**config.mk**
```make
export PLATFORM = asap7
export DESIGN_NAME = effect_sample_bridge_flat
export DESIGN_NICKNAME = d
export VERILOG_FILES = /design/src/rtl/effect_sample_bridge_if.sv /design/src/rtl/effect_sample_bridge.sv /design/src/flat_wrapper.sv
export SDC_FILE = /design/constraint.sdc
export NUM_CORES = 1
export LEC_CHECK = 0
export ABC_AREA = 0
export BUFFER_PORTS_ARGS = -buffer_cell BUFx2_ASAP7_75t_R
export CAP_MARGIN = 30
export CORE_MARGIN = 1
export CORE_UTILIZATION = 63
export CORNER = BC
export DETAILED_ROUTE_END_ITERATION = 10
export PLACE_DENSITY = 0.82
export SLEW_MARGIN = 20
export SYNTH_ARGS = -nofsm -noshare
export SYNTH_HDL_FRONTEND = slang
export SYNTH_SLANG_ARGS = --single-unit
```
**constraint.sdc**
```tcl
# times in ps, capacitances in fF
create_clock -name csi_clk -period 385 [get_ports csi_clk]
set_clock_uncertainty 10 [all_clocks]
set_input_delay 38.5 -clock csi_clk [delete_from_list [all_inputs] [get_ports csi_clk]]
set_output_delay 38.5 -clock csi_clk [all_outputs]
set_load 2 [all_outputs]
```
**src/rtl/effect_sample_bridge_if.sv**
```systemverilog
// effect_sample_bridge_if
// Bundles the Avalon-MM slave port and the two sample streams of the bridge.
// "master" is the HPS / effect-core side; "slave" is the bridge itself.
interface effect_sample_bridge_if #(
    parameter int DATA_W = 32,
    parameter int ADDR_W = 4
);
    logic [ADDR_W-1:0] avs_s0_address;
    logic              avs_s0_write;
    logic [DATA_W-1:0] avs_s0_writedata;
    logic              avs_s0_read;
    logic [DATA_W-1:0] avs_s0_readdata;

    logic [DATA_W-1:0] src_data;
    logic              src_valid;
    logic              src_ready;

    logic [DATA_W-1:0] snk_data;
    logic              snk_valid;
    logic              snk_ready;

    modport master (
        output avs_s0_address, avs_s0_write, avs_s0_writedata, avs_s0_read,
        input  avs_s0_readdata,
        input  src_data, src_valid,
        output src_ready,
        output snk_data, snk_valid,
        input  snk_ready
    );

    modport slave (
        input  avs_s0_address, avs_s0_write, avs_s0_writedata, avs_s0_read,
        output avs_s0_readdata,
        output src_data, src_valid,
        input  src_ready,
        input  snk_data, snk_valid,
        output snk_ready
    );
endinterface

```
**src/rtl/effect_sample_bridge.sv**
```systemverilog
// effect_sample_bridge
// Avalon-MM register bridge between the HPS and the guitar effect core.
// TX FIFO (index 0) carries HPS samples out on the src stream; RX FIFO
// (index 1) collects processed samples from the snk stream for the HPS.
// Optional feature macro: EFFECT_BRIDGE_IRQ_EN adds the IRQ_THRESH register
// (word 0x4) and a level/error interrupt on ins_irq; without it ins_irq is 0.
module effect_sample_bridge #(
    parameter int DATA_W = 32,
    parameter int DEPTH  = 16,
    parameter int ADDR_W = 4
) (
    input  logic                  csi_clk,
    input  logic                  reset,
    effect_sample_bridge_if.slave bus,
    output logic                  ins_irq
);
    localparam int PTR_W = $clog2(DEPTH);
    localparam int LVL_W = PTR_W + 1;

    localparam logic [ADDR_W-1:0] A_CTRL   = ADDR_W'(0);
    localparam logic [ADDR_W-1:0] A_STATUS = ADDR_W'(1);
    localparam logic [ADDR_W-1:0] A_TXDATA = ADDR_W'(2);
    localparam logic [ADDR_W-1:0] A_RXDATA = ADDR_W'(3);
`ifdef EFFECT_BRIDGE_IRQ_EN
    localparam logic [ADDR_W-1:0] A_THRESH = ADDR_W'(4);
`endif

    localparam int TX = 0;
    localparam int RX = 1;

    logic              enable_reg;
    logic              tx_ovf_reg;
    logic              rx_unf_reg;
    logic [DATA_W-1:0] readdata_reg;

    logic              fifo_push  [2];
    logic              fifo_pop   [2];
    logic              fifo_empty [2];
    logic              fifo_full  [2];
    logic [DATA_W-1:0] fifo_din   [2];
    logic [DATA_W-1:0] fifo_head  [2];
    logic [LVL_W-1:0]  fifo_level [2];

    logic ctrl_wr, status_wr, flush;
    logic tx_wr_req, rx_rd_req;
    logic tx_ovf_evt, rx_unf_evt;
    logic [DATA_W-1:0] status_word;
    logic [DATA_W-1:0] rd_mux;

    // Register decode of the single Avalon access in this cycle
    assign ctrl_wr   = bus.avs_s0_write && (bus.avs_s0_address == A_CTRL);
    assign status_wr = bus.avs_s0_write && (bus.avs_s0_address == A_STATUS);
    assign tx_wr_req = bus.avs_s0_write && (bus.avs_s0_address == A_TXDATA);
    assign rx_rd_req = bus.avs_s0_read  && (bus.avs_s0_address == A_RXDATA);
    assign flush     = ctrl_wr && bus.avs_s0_writedata[1];

    // Stream handshakes; the flush cycle discards every push and pop
    assign bus.src_valid = enable_reg && !fifo_empty[TX];
    assign bus.src_data  = fifo_head[TX];
    assign bus.snk_ready = enable_reg && !fifo_full[RX];

    assign fifo_pop[TX]  = bus.src_valid && bus.src_ready && !flush;
    // A full TX FIFO still takes a write when the head leaves in the same cycle
    assign fifo_push[TX] = tx_wr_req && (!fifo_full[TX] || fifo_pop[TX]) && !flush;
    assign fifo_din[TX]  = bus.avs_s0_writedata;
    assign tx_ovf_evt    = tx_wr_req && fifo_full[TX] && !fifo_pop[TX];

    assign fifo_push[RX] = bus.snk_valid && bus.snk_ready && !flush;
    assign fifo_pop[RX]  = rx_rd_req && !fifo_empty[RX] && !flush;
    assign fifo_din[RX]  = bus.snk_data;
    assign rx_unf_evt    = rx_rd_req && fifo_empty[RX];

    for (genvar gi = 0; gi < 2; gi++) begin : g_fifo
        logic [DATA_W-1:0] mem [DEPTH];
        logic [LVL_W-1:0]  wr_ptr_reg;
        logic [LVL_W-1:0]  rd_ptr_reg;

        // Storage write; entries orphaned by reset or flush are never read
        always_ff @(posedge csi_clk) begin
            if (fifo_push[gi]) begin
                mem[wr_ptr_reg[PTR_W-1:0]] <= fifo_din[gi];
            end
        end

        // Pointers carry one wrap bit so full and empty are distinguishable
        always_ff @(posedge csi_clk) begin
            if (reset || flush) begin
                wr_ptr_reg <= '0;
                rd_ptr_reg <= '0;
            end else begin
                if (fifo_push[gi]) wr_ptr_reg <= wr_ptr_reg + LVL_W'(1);
                if (fifo_pop[gi])  rd_ptr_reg <= rd_ptr_reg + LVL_W'(1);
            end
        end

        assign fifo_level[gi] = wr_ptr_reg - rd_ptr_reg;
        assign fifo_empty[gi] = (wr_ptr_reg == rd_ptr_reg);
        assign fifo_full[gi]  = (fifo_level[gi] == LVL_W'(DEPTH));
        assign fifo_head[gi]  = mem[rd_ptr_reg[PTR_W-1:0]];
    end

    assign status_word = DATA_W'({rx_unf_reg, tx_ovf_reg, fifo_empty[RX], fifo_full[TX],
                                  8'(fifo_level[RX]), 8'(fifo_level[TX])});

    // ENABLE follows every CTRL write, including the one carrying FLUSH
    always_ff @(posedge csi_clk) begin
        if (reset) begin
            enable_reg <= 1'b0;
        end else if (ctrl_wr) begin
            enable_reg <= bus.avs_s0_writedata[0];
        end
    end

    // Sticky error flags: set on the event, write-1-to-clear, wiped by flush
    always_ff @(posedge csi_clk) begin
        if (reset || flush) begin
            tx_ovf_reg <= 1'b0;
            rx_unf_reg <= 1'b0;
        end else begin
            if (tx_ovf_evt) begin
                tx_ovf_reg <= 1'b1;
            end else if (status_wr && bus.avs_s0_writedata[18]) begin
                tx_ovf_reg <= 1'b0;
            end
            if (rx_unf_evt) begin
                rx_unf_reg <= 1'b1;
            end else if (status_wr && bus.avs_s0_writedata[19]) begin
                rx_unf_reg <= 1'b0;
            end
        end
    end

`ifdef EFFECT_BRIDGE_IRQ_EN
    logic [7:0] irq_thresh_reg;
    logic       irq_reg;

    // RX level threshold; zero disables the level part of the interrupt
    always_ff @(posedge csi_clk) begin
        if (reset) begin
            irq_thresh_reg <= 8'd0;
        end else if (bus.avs_s0_write && (bus.avs_s0_address == A_THRESH)) begin
            irq_thresh_reg <= bus.avs_s0_writedata[7:0];
        end
    end

    // Registered interrupt: RX level at threshold, or any sticky error flag
    always_ff @(posedge csi_clk) begin
        if (reset) begin
            irq_reg <= 1'b0;
        end else begin
            irq_reg <= ((irq_thresh_reg != 8'd0) && (8'(fifo_level[RX]) >= irq_thresh_reg))
                       || tx_ovf_reg || rx_unf_reg;
        end
    end

    assign ins_irq = irq_reg;
`else
    assign ins_irq = 1'b0;
`endif

    // Read mux; RX_DATA on an empty FIFO returns 0
    always_comb begin
        rd_mux = '0;
        case (bus.avs_s0_address)
            A_CTRL:   rd_mux = DATA_W'(enable_reg);
            A_STATUS: rd_mux = status_word;
            A_RXDATA: rd_mux = fifo_empty[RX] ? '0 : fifo_head[RX];
`ifdef EFFECT_BRIDGE_IRQ_EN
            A_THRESH: rd_mux = DATA_W'(irq_thresh_reg);
`endif
            default:  rd_mux = '0;
        endcase
    end

    // Read data is captured once per read and held until the next read
    always_ff @(posedge csi_clk) begin
        if (reset) begin
            readdata_reg <= '0;
        end else if (bus.avs_s0_read) begin
            readdata_reg <= rd_mux;
        end
    end

    assign bus.avs_s0_readdata = readdata_reg;

    // writedata bits with no register behind them
    logic unused_wd;
    assign unused_wd = ^bus.avs_s0_writedata;
endmodule

```
**src/flat_wrapper.sv**
```systemverilog
// flat-port wrapper written by rule: the top's interface ports become plain ports
module effect_sample_bridge_flat 
#(
    parameter int DATA_W = 32,
    parameter int DEPTH  = 16,
    parameter int ADDR_W = 4
)
  (csi_clk, reset, ins_irq, bus_avs_s0_address, bus_avs_s0_write, bus_avs_s0_writedata, bus_avs_s0_read, bus_avs_s0_readdata, bus_src_data, bus_src_valid, bus_src_ready, bus_snk_data, bus_snk_valid, bus_snk_ready);
  effect_sample_bridge_if #(.DATA_W(DATA_W), .ADDR_W(ADDR_W)) bus_i ();
  input  logic csi_clk;
  input  logic reset;
  output logic ins_irq;
  input wire logic [$bits(bus_i.avs_s0_address)-1:0] bus_avs_s0_address;
  input wire logic [$bits(bus_i.avs_s0_write)-1:0] bus_avs_s0_write;
  input wire logic [$bits(bus_i.avs_s0_writedata)-1:0] bus_avs_s0_writedata;
  input wire logic [$bits(bus_i.avs_s0_read)-1:0] bus_avs_s0_read;
  output wire logic [$bits(bus_i.avs_s0_readdata)-1:0] bus_avs_s0_readdata;
  output wire logic [$bits(bus_i.src_data)-1:0] bus_src_data;
  output wire logic [$bits(bus_i.src_valid)-1:0] bus_src_valid;
  input wire logic [$bits(bus_i.src_ready)-1:0] bus_src_ready;
  input wire logic [$bits(bus_i.snk_data)-1:0] bus_snk_data;
  input wire logic [$bits(bus_i.snk_valid)-1:0] bus_snk_valid;
  output wire logic [$bits(bus_i.snk_ready)-1:0] bus_snk_ready;
  assign bus_i.avs_s0_address = bus_avs_s0_address;
  assign bus_i.avs_s0_write = bus_avs_s0_write;
  assign bus_i.avs_s0_writedata = bus_avs_s0_writedata;
  assign bus_i.avs_s0_read = bus_avs_s0_read;
  assign bus_avs_s0_readdata = bus_i.avs_s0_readdata;
  assign bus_src_data = bus_i.src_data;
  assign bus_src_valid = bus_i.src_valid;
  assign bus_i.src_ready = bus_src_ready;
  assign bus_i.snk_data = bus_snk_data;
  assign bus_i.snk_valid = bus_snk_valid;
  assign bus_snk_ready = bus_i.snk_ready;
  effect_sample_bridge #(.DATA_W(DATA_W), .DEPTH(DEPTH), .ADDR_W(ADDR_W)) u_core (.csi_clk(csi_clk), .reset(reset), .bus(bus_i), .ins_irq(ins_irq));
endmodule
```
[Word level (Yosys, flattened, before mapping)]
Memories as Yosys holds them, arrays and structs flattened. A register that Yosys moved wholly into a read port is not among the register bits.
Index checks and enable logic that the tools add are counted.
Word-level totals
  flip-flop bits (word level): 55
  RAM bits: 1024
  memories: 2
  logic and storage cells: 68
  output and inout port bits: 67
Operators by class
  add/subtract/negate cells: 6
  eq/ne operators: 7
  multiplexer cells: 14
  reduce and logical (&&, ||, !) cells: 31
Memory list
  u_core.g_fifo[0].mem: depth 16, bits a word 32, read ports 1, clocked after Yosys merged registers in 1, write ports 1, RTL line effect_sample_bridge.sv:74  | logic [DATA_W-1:0] mem [DEPTH];
  u_core.g_fifo[1].mem: depth 16, bits a word 32, read ports 1, clocked after Yosys merged registers in 1, write ports 1, RTL line effect_sample_bridge.sv:74
Operators with widths (number)
  $pmux 32 s3: 1
  $mux 32: 1
  $add 5x1->5 const B: 4
  $logic_and 1x1->1: 20
  $mux 4: 4
  $eq 5x5->1: 2
  $eq 5x5->1 const B: 2
  $sub 5x5->5: 2
  $eq 4x2->1 const B: 2
  $mux 1: 8
  $logic_not 1->1: 6
  $eq 4x1->1 const B: 1
  $logic_not 4->1: 1
  $reduce_bool 2->1: 2
  $logic_or 1x1->1: 2

[Depth between registers and ports, before layout]
Gate-level depths: netlist of the first run.
  depth in word-level cells: 10
  depth in mapped cells: 12
  depth with buffers taken out: 9

[Least setup slack after synthesis of the first run]
OpenSTA, ideal clock, no wires.
  path type: register to register
  start: register u_core.g_fifo[0].wr_ptr_reg[0]
  end: memory u_core.g_fifo[0].mem[3][27]
  arrival: 278.2 ps
  cell stages (with the launch flop): 13
  period minus slack after synthesis: 302.7 ps
  setup slack: 82.3 ps
  setup time: 14.5 ps
  required time: 360.5 ps
  cells stage by stage: DFFHQNx1 INVx1 NOR2x1 FAx1 AND2x2 AO221x1 AO22x2 AO21x1 BUFx6f BUFx12f BUFx12f OR4x1 OAI21x1
On the way
  cells in the longest elaborated chain, start to end: 10
  elaborated cells between the ends (all ways): 13
  those cells by class: 1 x add/sub; 2 x eq/ne; 2 x mux; 8 x reduce/logical
Ends and longest elaborated chain
  start: declaration: RTL line effect_sample_bridge.sv:75  | logic [LVL_W-1:0] wr_ptr_reg;
  start signal: assignment: RTL line effect_sample_bridge.sv:91  | if (fifo_push[gi]) wr_ptr_reg <= wr_ptr_reg + LVL_W'(1);
  parallel branches: the longest is 10 deep, another holds $sub 5x5->5
  end: declaration: RTL line effect_sample_bridge.sv:74
Several ways; the timed one is not identified.

==> impl_metrics.py, run 1 <==
metrics = {
    "placement": {
        "placed_area_um2": 754.2,
        "hpwl_um": 11450,
        "placed_cells": 6298,
        "port_buffers": 139,
        "gp_congestion": 0.5925,
    },
    "worst_setup_path": {
        "rr_endpoint": "u_core.g_fifo[1].mem[12][22]",
        "cp-start-kind": "register",
        "path_cells": "BUFx5, OA211x2, OR3x1, OA21x2, AO21x1, BUFx2",
        "max_stage_delay_ps": 62,
        "cp-end-kind": "primary output",
        "r2r_cells": 10,
        "rr_startpoint": "u_core.g_fifo[1].rd_ptr_reg[0]",
        "path_max_fanout": 50,
        "worstPathRequired_ps": 337,
        "crit_type": "reg -> out",
        "slowest_stage": "DFFHQNx3",
        "endpoint": "bus_src_data[11]",
        "worstPathArrival_ps": 350,
        "r2r_setup_slack_ps": 30,
    },
    "floorplan": {
        "die_h_um": 36.82,
        "dieArea_um2": 1355,
        "start_util_pct": 63.54,
        "core-area_um2": 1202,
        "die_w_um": 36.82,
        "rows": 128,
        "num_io_pins": 141,
    },
    "drt": {
        "route.m3.wl_um": 9788,
        "via_per_inst": 8.812,
        "routed_wl_um": 19460,
        "ant_nets": 0,
        "vias": 58723,
        "drt_pre_antenna_iters": 6,
        "drc": 0,
        "route.m4.wl_um": 3143,
        "routedWlPerCell_um": 2.920,
        "m2_length_um": 5964,
        "drt_iter0_markers": 2054,
    },
    "sta": {
        "finalWorstSetupSlack_ps": -13.02,
        "worst_slew_pin_slew_ps": 274.3,
        "drv_slew": 0,
        "hold_viol": 0,
        "rsz0062_at_grt": "yes",
        "fin_crit_ps": 398.0,
        "fin_crit_sh_pct": 103.4,
        "max_freq_mhz": 2512,
        "setup_violations": 9,
        "maxSlewHeadroom_pct": 14.27,
    },
    "logic_synthesis": {
        "yosys-top-cells-area": "DFFHQNx1 (42%), AO21x1 (9.2%), AND3x1 (8.9%), OA211x2 (7.1%), NAND2x1 (5.6%)",
        "ys_dominant_reg_cell": "DFFHQNx1",
        "avgSynthCellArea_um2": 0.1220,
        "synth.distinct_cells": 43,
        "synth.most_common_cell": "DFFHQNx1",
        "syn-num-nets": 6339,
        "synth_top_area_share_pct": 41.51,
        "synth-async-reset-ratio_pct": 0,
        "synth_area_leader_cell": "DFFHQNx1",
        "syn_area_um2": 763.6,
        "ys_top_cells_by_count": "DFFHQNx1 (1087), INVx1 (894), AO21x1 (800), AND3x1 (777), BUFx2 (497)",
        "syn-instance-count": 6261,
        "yosysWarningCount": 1,
        "ys_seq_area_share_pct": 41.51,
        "synth-seq-cells": 1087,
    },
    "power_and_ir_drop": {
        "powerDensity_nw_per_um2": 10210,
        "power.leakage_uw": 0.5829,
        "p_int_uw": 6279,
        "pwr-share-clk_pct": 38.7,
        "p_sw_uw": 1872,
        "max-vdd-ir-drop_mv": 6.029,
        "seqPwrFrac_pct": 54.0,
        "p_comb_share_pct": 7.3,
        "switching_share_pct": 22.96,
    },
    "clocking": {
        "htreeDepth": 2,
        "insertion_delay_ps": 91,
        "cts_tree": "built",
        "clk_pin_slew_worst_paths_ps": 20,
        "cts_buffers": 54,
        "clock_sinks": 1087,
        "cts_buffer_depth": 3,
        "cts-root-buf": "BUFx8",
    },
    "min_path": {
        "hold_path.class": "in -> reg",
    },
    "cells_and_area": {
        "fin_nets": 6378,
        "antenna_cells": 0,
        "postLayoutCellArea_um2": 798.1,
        "synthToLayoutAreaGrowth_pct": 4.510,
        "largest_reg_flops": 1024,
        "drive_gt1_share_pct": 23.25,
        "fillerInstances": 5953,
        "fin_cells": 6664,
    },
    "outcome": {
        "status": "complete, but fails checks",
        "violations": "negative setup slack",
    },
    "grt": {
        "grt_pass1_vias": 51376,
        "grt_overflow_total": 0,
        "grt_start_max_net_pins": 119,
        "grt_pass1_wl_um": 28770,
        "gr-usage-all-layers_pct": 16.59,
    },
    "flow_run": {
        "drv_cap": 0,
    },
}
-- layer usage --
layer	vias up	GRT usage (%)	part of all wire, %
M3	5310	35.62	50
M4	437	3.671	16
M7	-	0.07773	0.057
M6	4	0	0.062
M1	21398	-	-
M2	31565	38.02	31
M5	9	3.085	2.8
-- metrics by stage --
step                      utilization (%)  hold slack (ps)  setup TNS, ps  total power [uW]  setup slack, ps
after detailed placement            62.75            24.89              0              5101            46.77
after CTS                           66.37           0.1311         -1.900              8135          -0.7837
after global placement              62.70            24.61              0              5097            48.82
after floorplan                         -            24.02              0              4980            82.34
after global routing                66.40            1.173         -17.17              8262           -5.864
final                               66.40            4.150         -49.78              8152           -13.02
-- what timing repair did --
| action | 4_1_cts | 5_1_grt |
|---|---|---|
| setup endpoints to repair | 32 | 29 |
| setup buffers | 5 | 2 |
| resized for setup | 8 | 12 |
| hold endpoints to repair | 962 | 0 |
| pin swaps | 0 | 6 |
| hold buffers | 260 | 0 |
-- power groups by stage --
stage | sequential, uW | combinational (uW) | clock (uW)
after floorplan | 4550 | 426 | 0
after global placement | 4560 | 539 | 0
after detailed placement | 4560 | 542 | 0
after CTS | 4410 | 592 | 3130
after global routing | 4400 | 617 | 3240
final | 4400 | 595 | 3150
-- cells in the final DEF, fill, tap and decap left out, types with 11 or more instances in the layout --
cell type  netlist  routed
NOR2x1          68      67
DFFHQNx1      1087    1081
OA33x2          36      36
AO21x1         800     799
AO32x1          16      16
AND4x1         145     145
OR3x1          101     101
BUFx3           70     124
NAND2x1        489     488
BUFx6f          30      53
BUFx2          497     407
BUFx16f          0      51
OR5x1           11      11
OR4x1          140     140
AOI21x1        169     169
AO21x2         109     110
AND2x2          31      31
OAI21x1        150     150
OA211x2        467     467
INVx1          894     891
AND3x1         777     777
BUFx4f           0      23
OA21x2          91      91
-- worst min path at each step --
stage,startpoint,end,slack [ps],cells past startpoint
CTS,bus_snk_data[0],u_core.g_fifo[1].mem[14][0],0.1,5
global route,bus_snk_data[29],u_core.g_fifo[1].mem[0][29],1,5
global placement,u_core.g_fifo[0].mem[7][4],u_core.g_fifo[0].mem[7][4],25,1
detailed placement,u_core.g_fifo[0].mem[3][9],u_core.g_fifo[0].mem[3][9],25,1
floorplan,u_core.g_fifo[0].mem[15][10],u_core.g_fifo[0].mem[15][10],24,1
finish,bus_snk_data[6],u_core.g_fifo[1].mem[4][6],4,5
-- kinds of logic (layout without fill, tap and decap cells) --
group	Yosys count	in the layout	synth area share, %
adders and majority gates	5	5	0.1241
other	1	1	0.005728
DFF	1087	1087	41.51
AOI/OAI and AO/OA	1862	1862	25.26
xor gates and xnor gates	18	18	0.3800
and+or+nand+nor	1786	1786	21.13
buffers and inverters	1502	1584	11.59
-- critical path: cells and delay by family, from the launching register on --
| kind | cells | cell delay [ps] |
|---|---|---|
| DFF | 1 | 62 |
| and+or+nand+nor | 1 | 21 |
| AOI/OAI and AO/OA | 3 | 89 |
| buffers and inverters | 2 | 49 |
-- cell type report --
| type | count | area [um^2] | share of cell area [%] |
|---|---|---|---|
| Multi-Input combinational cell | 3671 | 358.2 | 44.89 |
| Sequential cell | 1087 | 317.1 | 39.74 |
| Timing Repair Buffer | 590 | 50.21 | 6.292 |
| Inverter | 895 | 39.23 | 4.916 |
| Clock buffer | 89 | 21.74 | 2.724 |
| Tap cell | 321 | 9.360 | 1.173 |
| Clock inverter | 10 | 2.114 | 0.2649 |
| Tie cell | 1 | 0.04374 | 0.005481 |
Power figures use the tool's default switching activity.
==> run 2, diff against run 1 <==
Settings changed: CORE_UTILIZATION 63 to 35, PLACE_DENSITY 0.82 to 0.52.
==> run 2 against run 1 <==
  * The flow now finishes without violations
  * Critical path depth stayed put
  * Sequential power hardly changed
  * Combinational power is 1% higher
  * Global-route usage is 5.5 points lower
  * First-iteration DRC count is 27% lower
  * Cell count is 1.7% higher
  * Die area is 75% higher
  * Clock power is 23% higher
  * Total power is 9.1% higher
  * Cell area is 1.6% higher
  * Hold slack better by 6.1 ps
  * Sequential share of layout area is 0.62 points lower
  * Critical endpoint is now bus_src_data[26]
==> impl_metrics.py, run 2 (same netlist as run 1, synthesis figures left out) <==
metrics = {
    "outcome": {
        "status": "complete, no violations",
    },
    "floorplan": {
        "start_util_pct": 35.24,
        "dieArea_um2": 2373,
        "die_w_um": 48.71,
        "core-area_um2": 2167,
        "die_h_um": 48.71,
        "num_io_pins": 141,
        "rows": 172,
    },
    "sta": {
        "setup_violations": 0,
        "maxSlewHeadroom_pct": 45.68,
        "fin_crit_sh_pct": 98.88,
        "worst_slew_pin_slew_ps": 173.8,
        "fin_crit_ps": 380.7,
        "rsz0062_at_grt": "yes",
        "drv_slew": 0,
        "hold_viol": 0,
        "totalNegativeSetupSlack_ps": 0,
        "max_freq_mhz": 2627,
    },
    "power_and_ir_drop": {
        "p_sw_uw": 1920,
        "p_int_uw": 6976,
        "power.leakage_uw": 0.5980,
        "total_power_uw": 8896,
        "pwr-share-clk_pct": 43.7,
        "seqPwrFrac_pct": 49.5,
        "p_comb_share_pct": 6.8,
        "max-vdd-ir-drop_mv": 5.108,
        "switching_share_pct": 21.58,
        "powerDensity_nw_per_um2": 10970,
    },
    "worst_setup_path": {
        "cp-end-kind": "primary output",
        "worstPathArrival_ps": 332,
        "cp-start-kind": "register",
        "worstPathRequired_ps": 337,
        "path_max_fanout": 82,
        "crit_type": "reg -> out",
    },
    "cells_and_area": {
        "postLayoutCellArea_um2": 810.8,
        "fin_cells": 6775,
        "fin_nets": 6381,
        "final_util_pct": 37.42,
        "drive_gt1_share_pct": 23.31,
        "final_common_cell": "DFFHQNx1",
        "synthToLayoutAreaGrowth_pct": 6.177,
        "largest_reg_flops": 1024,
        "antenna_cells": 0,
        "mostFrequentLayoutCells": "DFFHQNx1 (1080), INVx1 (890), AO21x1 (799), AND3x1 (777), NAND2x1 (487)",
    },
    "placement": {
        "port_buffers": 139,
        "gp_congestion": 0.5780,
        "hpwl_um": 13360,
        "placed_cells": 6416,
        "placed_area_um2": 759.3,
    },
    "drt": {
        "routedWlPerCell_um": 3.381,
        "drc": 0,
        "route.m3.wl_um": 11210,
        "m2_length_um": 9347,
        "ant_nets": 0,
        "route.m4.wl_um": 1879,
        "routed_wl_um": 22910,
        "via_per_inst": 8.607,
        "vias": 58310,
        "drt_pre_antenna_iters": 4,
        "drt_iter0_markers": 1508,
    },
    "clocking": {
        "clk_pin_slew_worst_paths_ps": 18,
        "htreeDepth": 2,
        "cts_buffer_depth": 3,
        "insertion_delay_ps": 83,
        "cts-root-buf": "BUFx16f",
        "cts_tree": "built",
        "clock_sinks": 1087,
        "cts_buffers": 57,
    },
    "grt": {
        "grt_pass1_vias": 49207,
        "grt_overflow_total": 0,
        "grt_pass1_wl_um": 32400,
        "gr-usage-all-layers_pct": 11.10,
        "grt_start_max_net_pins": 152,
    },
    "flow_run": {
        "drv_cap": 0,
    },
    "min_path": {
        "hold_path.class": "in -> reg",
    },
}
## run 2: cell count changes in the layout (fill, tap and decap cells not counted), moves of 5 or more
cell and delta:
BUFx24 +54, BUFx16f -43, BUFx6f +11, BUFx2 -8, BUFx4f -8, BUFx8 -5
## run 2: repair_timing
action,4_1_cts,5_1_grt
gates resized for setup,2,21
setup buffers,4,1
pin swaps,0,20
endpoints found under the hold margin,940,0
hold buffers,251,0
endpoints found under the setup margin,33,25
## run 2: worst max-delay path: stages (launching register included)
cell	delay, ps
DFFHQNx3	63
BUFx10	31
OA211x2	42
OR3x1	23
OA21x2	15
AO21x1	16
BUFx2	16
## run 2: final timing paths
path                                                startpoint                            to  slack (ps)  cells past startpoint
worst max-delay path                                  register              bus_src_data[26]           4                      6
worst min register to register    u_core.g_fifo[0].mem[15][23]  u_core.g_fifo[0].mem[15][23]          25                      1
worst max register to register  u_core.g_fifo[0].wr_ptr_reg[0]   u_core.g_fifo[0].mem[15][3]          18                     10
worst min-delay path                          bus_snk_data[11]  u_core.g_fifo[1].mem[10][11]          10                      5
## run 2: power groups by stage
stage | clock network, uW | logic (uW) | registers (uW)
floorplan | 0 | 426 | 4550
global placement | 0 | 556 | 4560
detailed placement | 0 | 556 | 4560
CTS | 3900 | 606 | 4410
global route | 4020 | 630 | 4410
finish | 3890 | 603 | 4410
## run 2: final cells by class
type	instances	area, um^2
clock buffers	92	29.64
well taps	431	12.57
repair buffers	590	52.60
inverters	895	39.26
fillers	10429	1356
tie cells	1	0.04374
clock inverters	8	1.239
multi-input cells	3671	358.3
flip-flops and latches	1087	317.1
## run 2: stage by stage
step / setup WS (ps) / hold slack, ps
after floorplan: 82.34 / 24.02
after global placement: 40.00 / 24.62
after detailed placement: 37.79 / 24.95
after CTS: 1.109 / 0.04294
after global routing: -4.178 / 6.029
final: 4.303 / 10.28
## run 2: routing by layer
metal  global-route usage (%)  vias to the layer above  part of all wire (%)
M1                          -                    21401                     -
M2                      27.20                    33268                    41
M3                      23.10                     3357                    49
M4                      1.860                      276                   8.2
M5                      1.597                        6                   2.0
M6                          0                        2                     0
M7                    0.02785                        -                 0.026
==> run 3, diff against run 2 <==
Settings changed: CORE_ASPECT_RATIO from default to 0.9, RECOVER_POWER from default to 25.
==> run 3 against run 2 <==
  * The flow now finishes with violations (negative setup slack)
  * Sequential power barely moved
  * Combinational power is 3% higher
  * Die area barely moved
  * Cell count grew 0.78%
  * Utilization is 0.47 points higher
  * Sequential share of layout area shrank 0.46 points
  * Hold slack improved by 3.8 ps
  * Routed wire length grew 1.2%
  * Total power increased by 2.8%
  * Worst setup slack got worse by 16 ps
==> impl_metrics.py, run 3 (same netlist as run 1, synthesis figures left out) <==
metrics = {
    "clocking": {
        "cts_tree": "built",
        "cts-root-buf": "BUFx16f",
        "htreeDepth": 2,
        "cts_buffers": 58,
        "insertion_delay_ps": 83,
        "cts_buffer_depth": 3,
        "clk_pin_slew_worst_paths_ps": 17,
        "clock_sinks": 1087,
    },
    "drt": {
        "drc": 0,
        "route.m3.wl_um": 10420,
        "m2_length_um": 10050,
        "drt_pre_antenna_iters": 4,
        "via_per_inst": 8.716,
        "routedWlPerCell_um": 3.395,
        "routed_wl_um": 23180,
        "drt_iter0_markers": 1411,
        "route.m4.wl_um": 2357,
        "ant_nets": 0,
        "vias": 59516,
    },
    "outcome": {
        "status": "complete, but fails checks",
        "violations": "negative setup slack",
    },
    "worst_setup_path": {
        "path_max_fanout": 64,
        "path_cells": "BUFx12f, OA211x2, OR3x1, OA21x2, AO21x1, BUFx2",
        "critPathTopFamily": "compound AO/OA/AOI/OAI gates",
        "cp-end-kind": "primary output",
        "slowest_stage": "OA211x2",
        "crit_type": "reg -> out",
        "cp-start-kind": "register",
        "crit_buf_inv": 2,
        "worstPathArrival_ps": 348,
        "worstPathRequired_ps": 337,
        "max_stage_delay_ps": 64,
    },
    "cells_and_area": {
        "final_util_pct": 37.89,
        "drive_gt1_share_pct": 24.22,
        "fillerInstances": 10456,
        "synthToLayoutAreaGrowth_pct": 7.418,
        "fin_nets": 6450,
        "final_common_cell": "DFFHQNx1",
        "mostFrequentLayoutCells": "DFFHQNx1 (1082), INVx1 (889), AO21x1 (797), AND3x1 (777), NAND2x1 (487)",
        "antenna_cells": 0,
        "largest_reg_flops": 1024,
    },
    "floorplan": {
        "core-area_um2": 2165,
        "dieArea_um2": 2373,
        "die_w_um": 51.24,
        "die_h_um": 46.31,
        "start_util_pct": 35.27,
        "rows": 163,
        "num_io_pins": 141,
    },
    "grt": {
        "grt_pass1_wl_um": 32510,
        "grt_pass1_vias": 49923,
        "gr-usage-all-layers_pct": 11.18,
        "grt_start_max_net_pins": 149,
        "grt_overflow_total": 0,
    },
    "sta": {
        "setup_violations": 8,
        "fin_crit_sh_pct": 102.9,
        "hold_viol": 0,
        "drv_slew": 0,
        "finalWorstSetupSlack_ps": -11.33,
        "rsz0062_at_grt": "yes",
        "max_freq_mhz": 2523,
        "worst_slew_pin_slew_ps": 213.6,
        "maxSlewHeadroom_pct": 33.25,
        "fin_crit_ps": 396.3,
    },
    "placement": {
        "port_buffers": 139,
        "hpwl_um": 13480,
        "gp_congestion": 0.5623,
        "place_ws_ps": 23.24,
    },
    "power_and_ir_drop": {
        "max-vdd-ir-drop_mv": 6.039,
        "powerDensity_nw_per_um2": 11150,
        "power.leakage_uw": 0.6110,
    },
    "min_path": {
        "hold_path.class": "in -> reg",
    },
    "flow_run": {
        "drv_cap": 0,
    },
}
[run 3: power by group]
group	switching (uW)	internal (uW)	total, uW
Sequential	43.8	4360	4410
Clock	1650	2460	4120
Combinational	290	330	620
[run 3: tightest hold or removal path, delay by kind of cell]
kind                   cells  cell delay, ps
buffers and inverters      3              48
AOI/OAI and AO/OA          1              12
and+or+nand+nor            1              14
[run 3: through the flow]
step / setup TNS, ps / total power [uW] / cell area [um^2] / hold slack [ps] / cells
after floorplan: 0 / 4980 / 763.6 / 24.02 / 6261
after global placement: 0 / 5124 / 760.1 / 24.63 / 6411
after detailed placement: 0 / 5123 / 760.1 / 24.90 / 6411
after CTS: -6.070 / 9173 / 817.0 / 0.08230 / 6812
after global routing: -120.7 / 9312 / 820.3 / 6.126 / 6828
final: -50.11 / 9144 / 820.3 / 14.09 / 6828
[run 3: what timing repair did]
item,in CTS,in global routing
setup buffers,1,8
gates resized for setup,44,47
cloned,4,6
pin swaps,2,16
endpoints found under the setup margin,31,29
endpoints found under the hold margin,963,0
hold buffers,288,0
[run 3: area by class of cell]
| class | count | area, um^2 | area share [%] |
|---|---|---|---|
| multi-input combinational | 3671 | 358.3 | 43.68 |
| sequential | 1087 | 317.1 | 38.66 |
| timing repair buffer | 658 | 59.73 | 7.282 |
| inverter | 895 | 39.29 | 4.790 |
| clock buffer | 93 | 31.30 | 3.816 |
| tap | 408 | 11.90 | 1.450 |
| clock inverter | 15 | 2.595 | 0.3164 |
| tie | 1 | 0.04374 | 0.005332 |
[run 3: metal layers]
metal  up-vias  GRT usage [%]  part of all wire (%)
M1       21546              -                     -
M2       33926          29.94                    43
M3        3783          21.07                    45
M4         253          2.256                    10
M5           4          1.345                   1.5
M6           4        0.01818                 0.013
M7           -        0.06019                 0.052
[run 3: final timing paths]
| check | start | endpoint | slack, ps | depth (start not counted) |
|---|---|---|---|---|
| min | bus_avs_s0_writedata[0] | u_core.g_fifo[0].mem[1][0] | 14 | 5 |
| max | register | bus_src_data[24] | -11 | 6 |
| max reg2reg | register | u_core.bus.avs_s0_readdata[24] | 3 | 5 |
| min reg2reg | u_core.g_fifo[0].mem[3][6] | u_core.g_fifo[0].mem[3][6] | 25 | 1 |
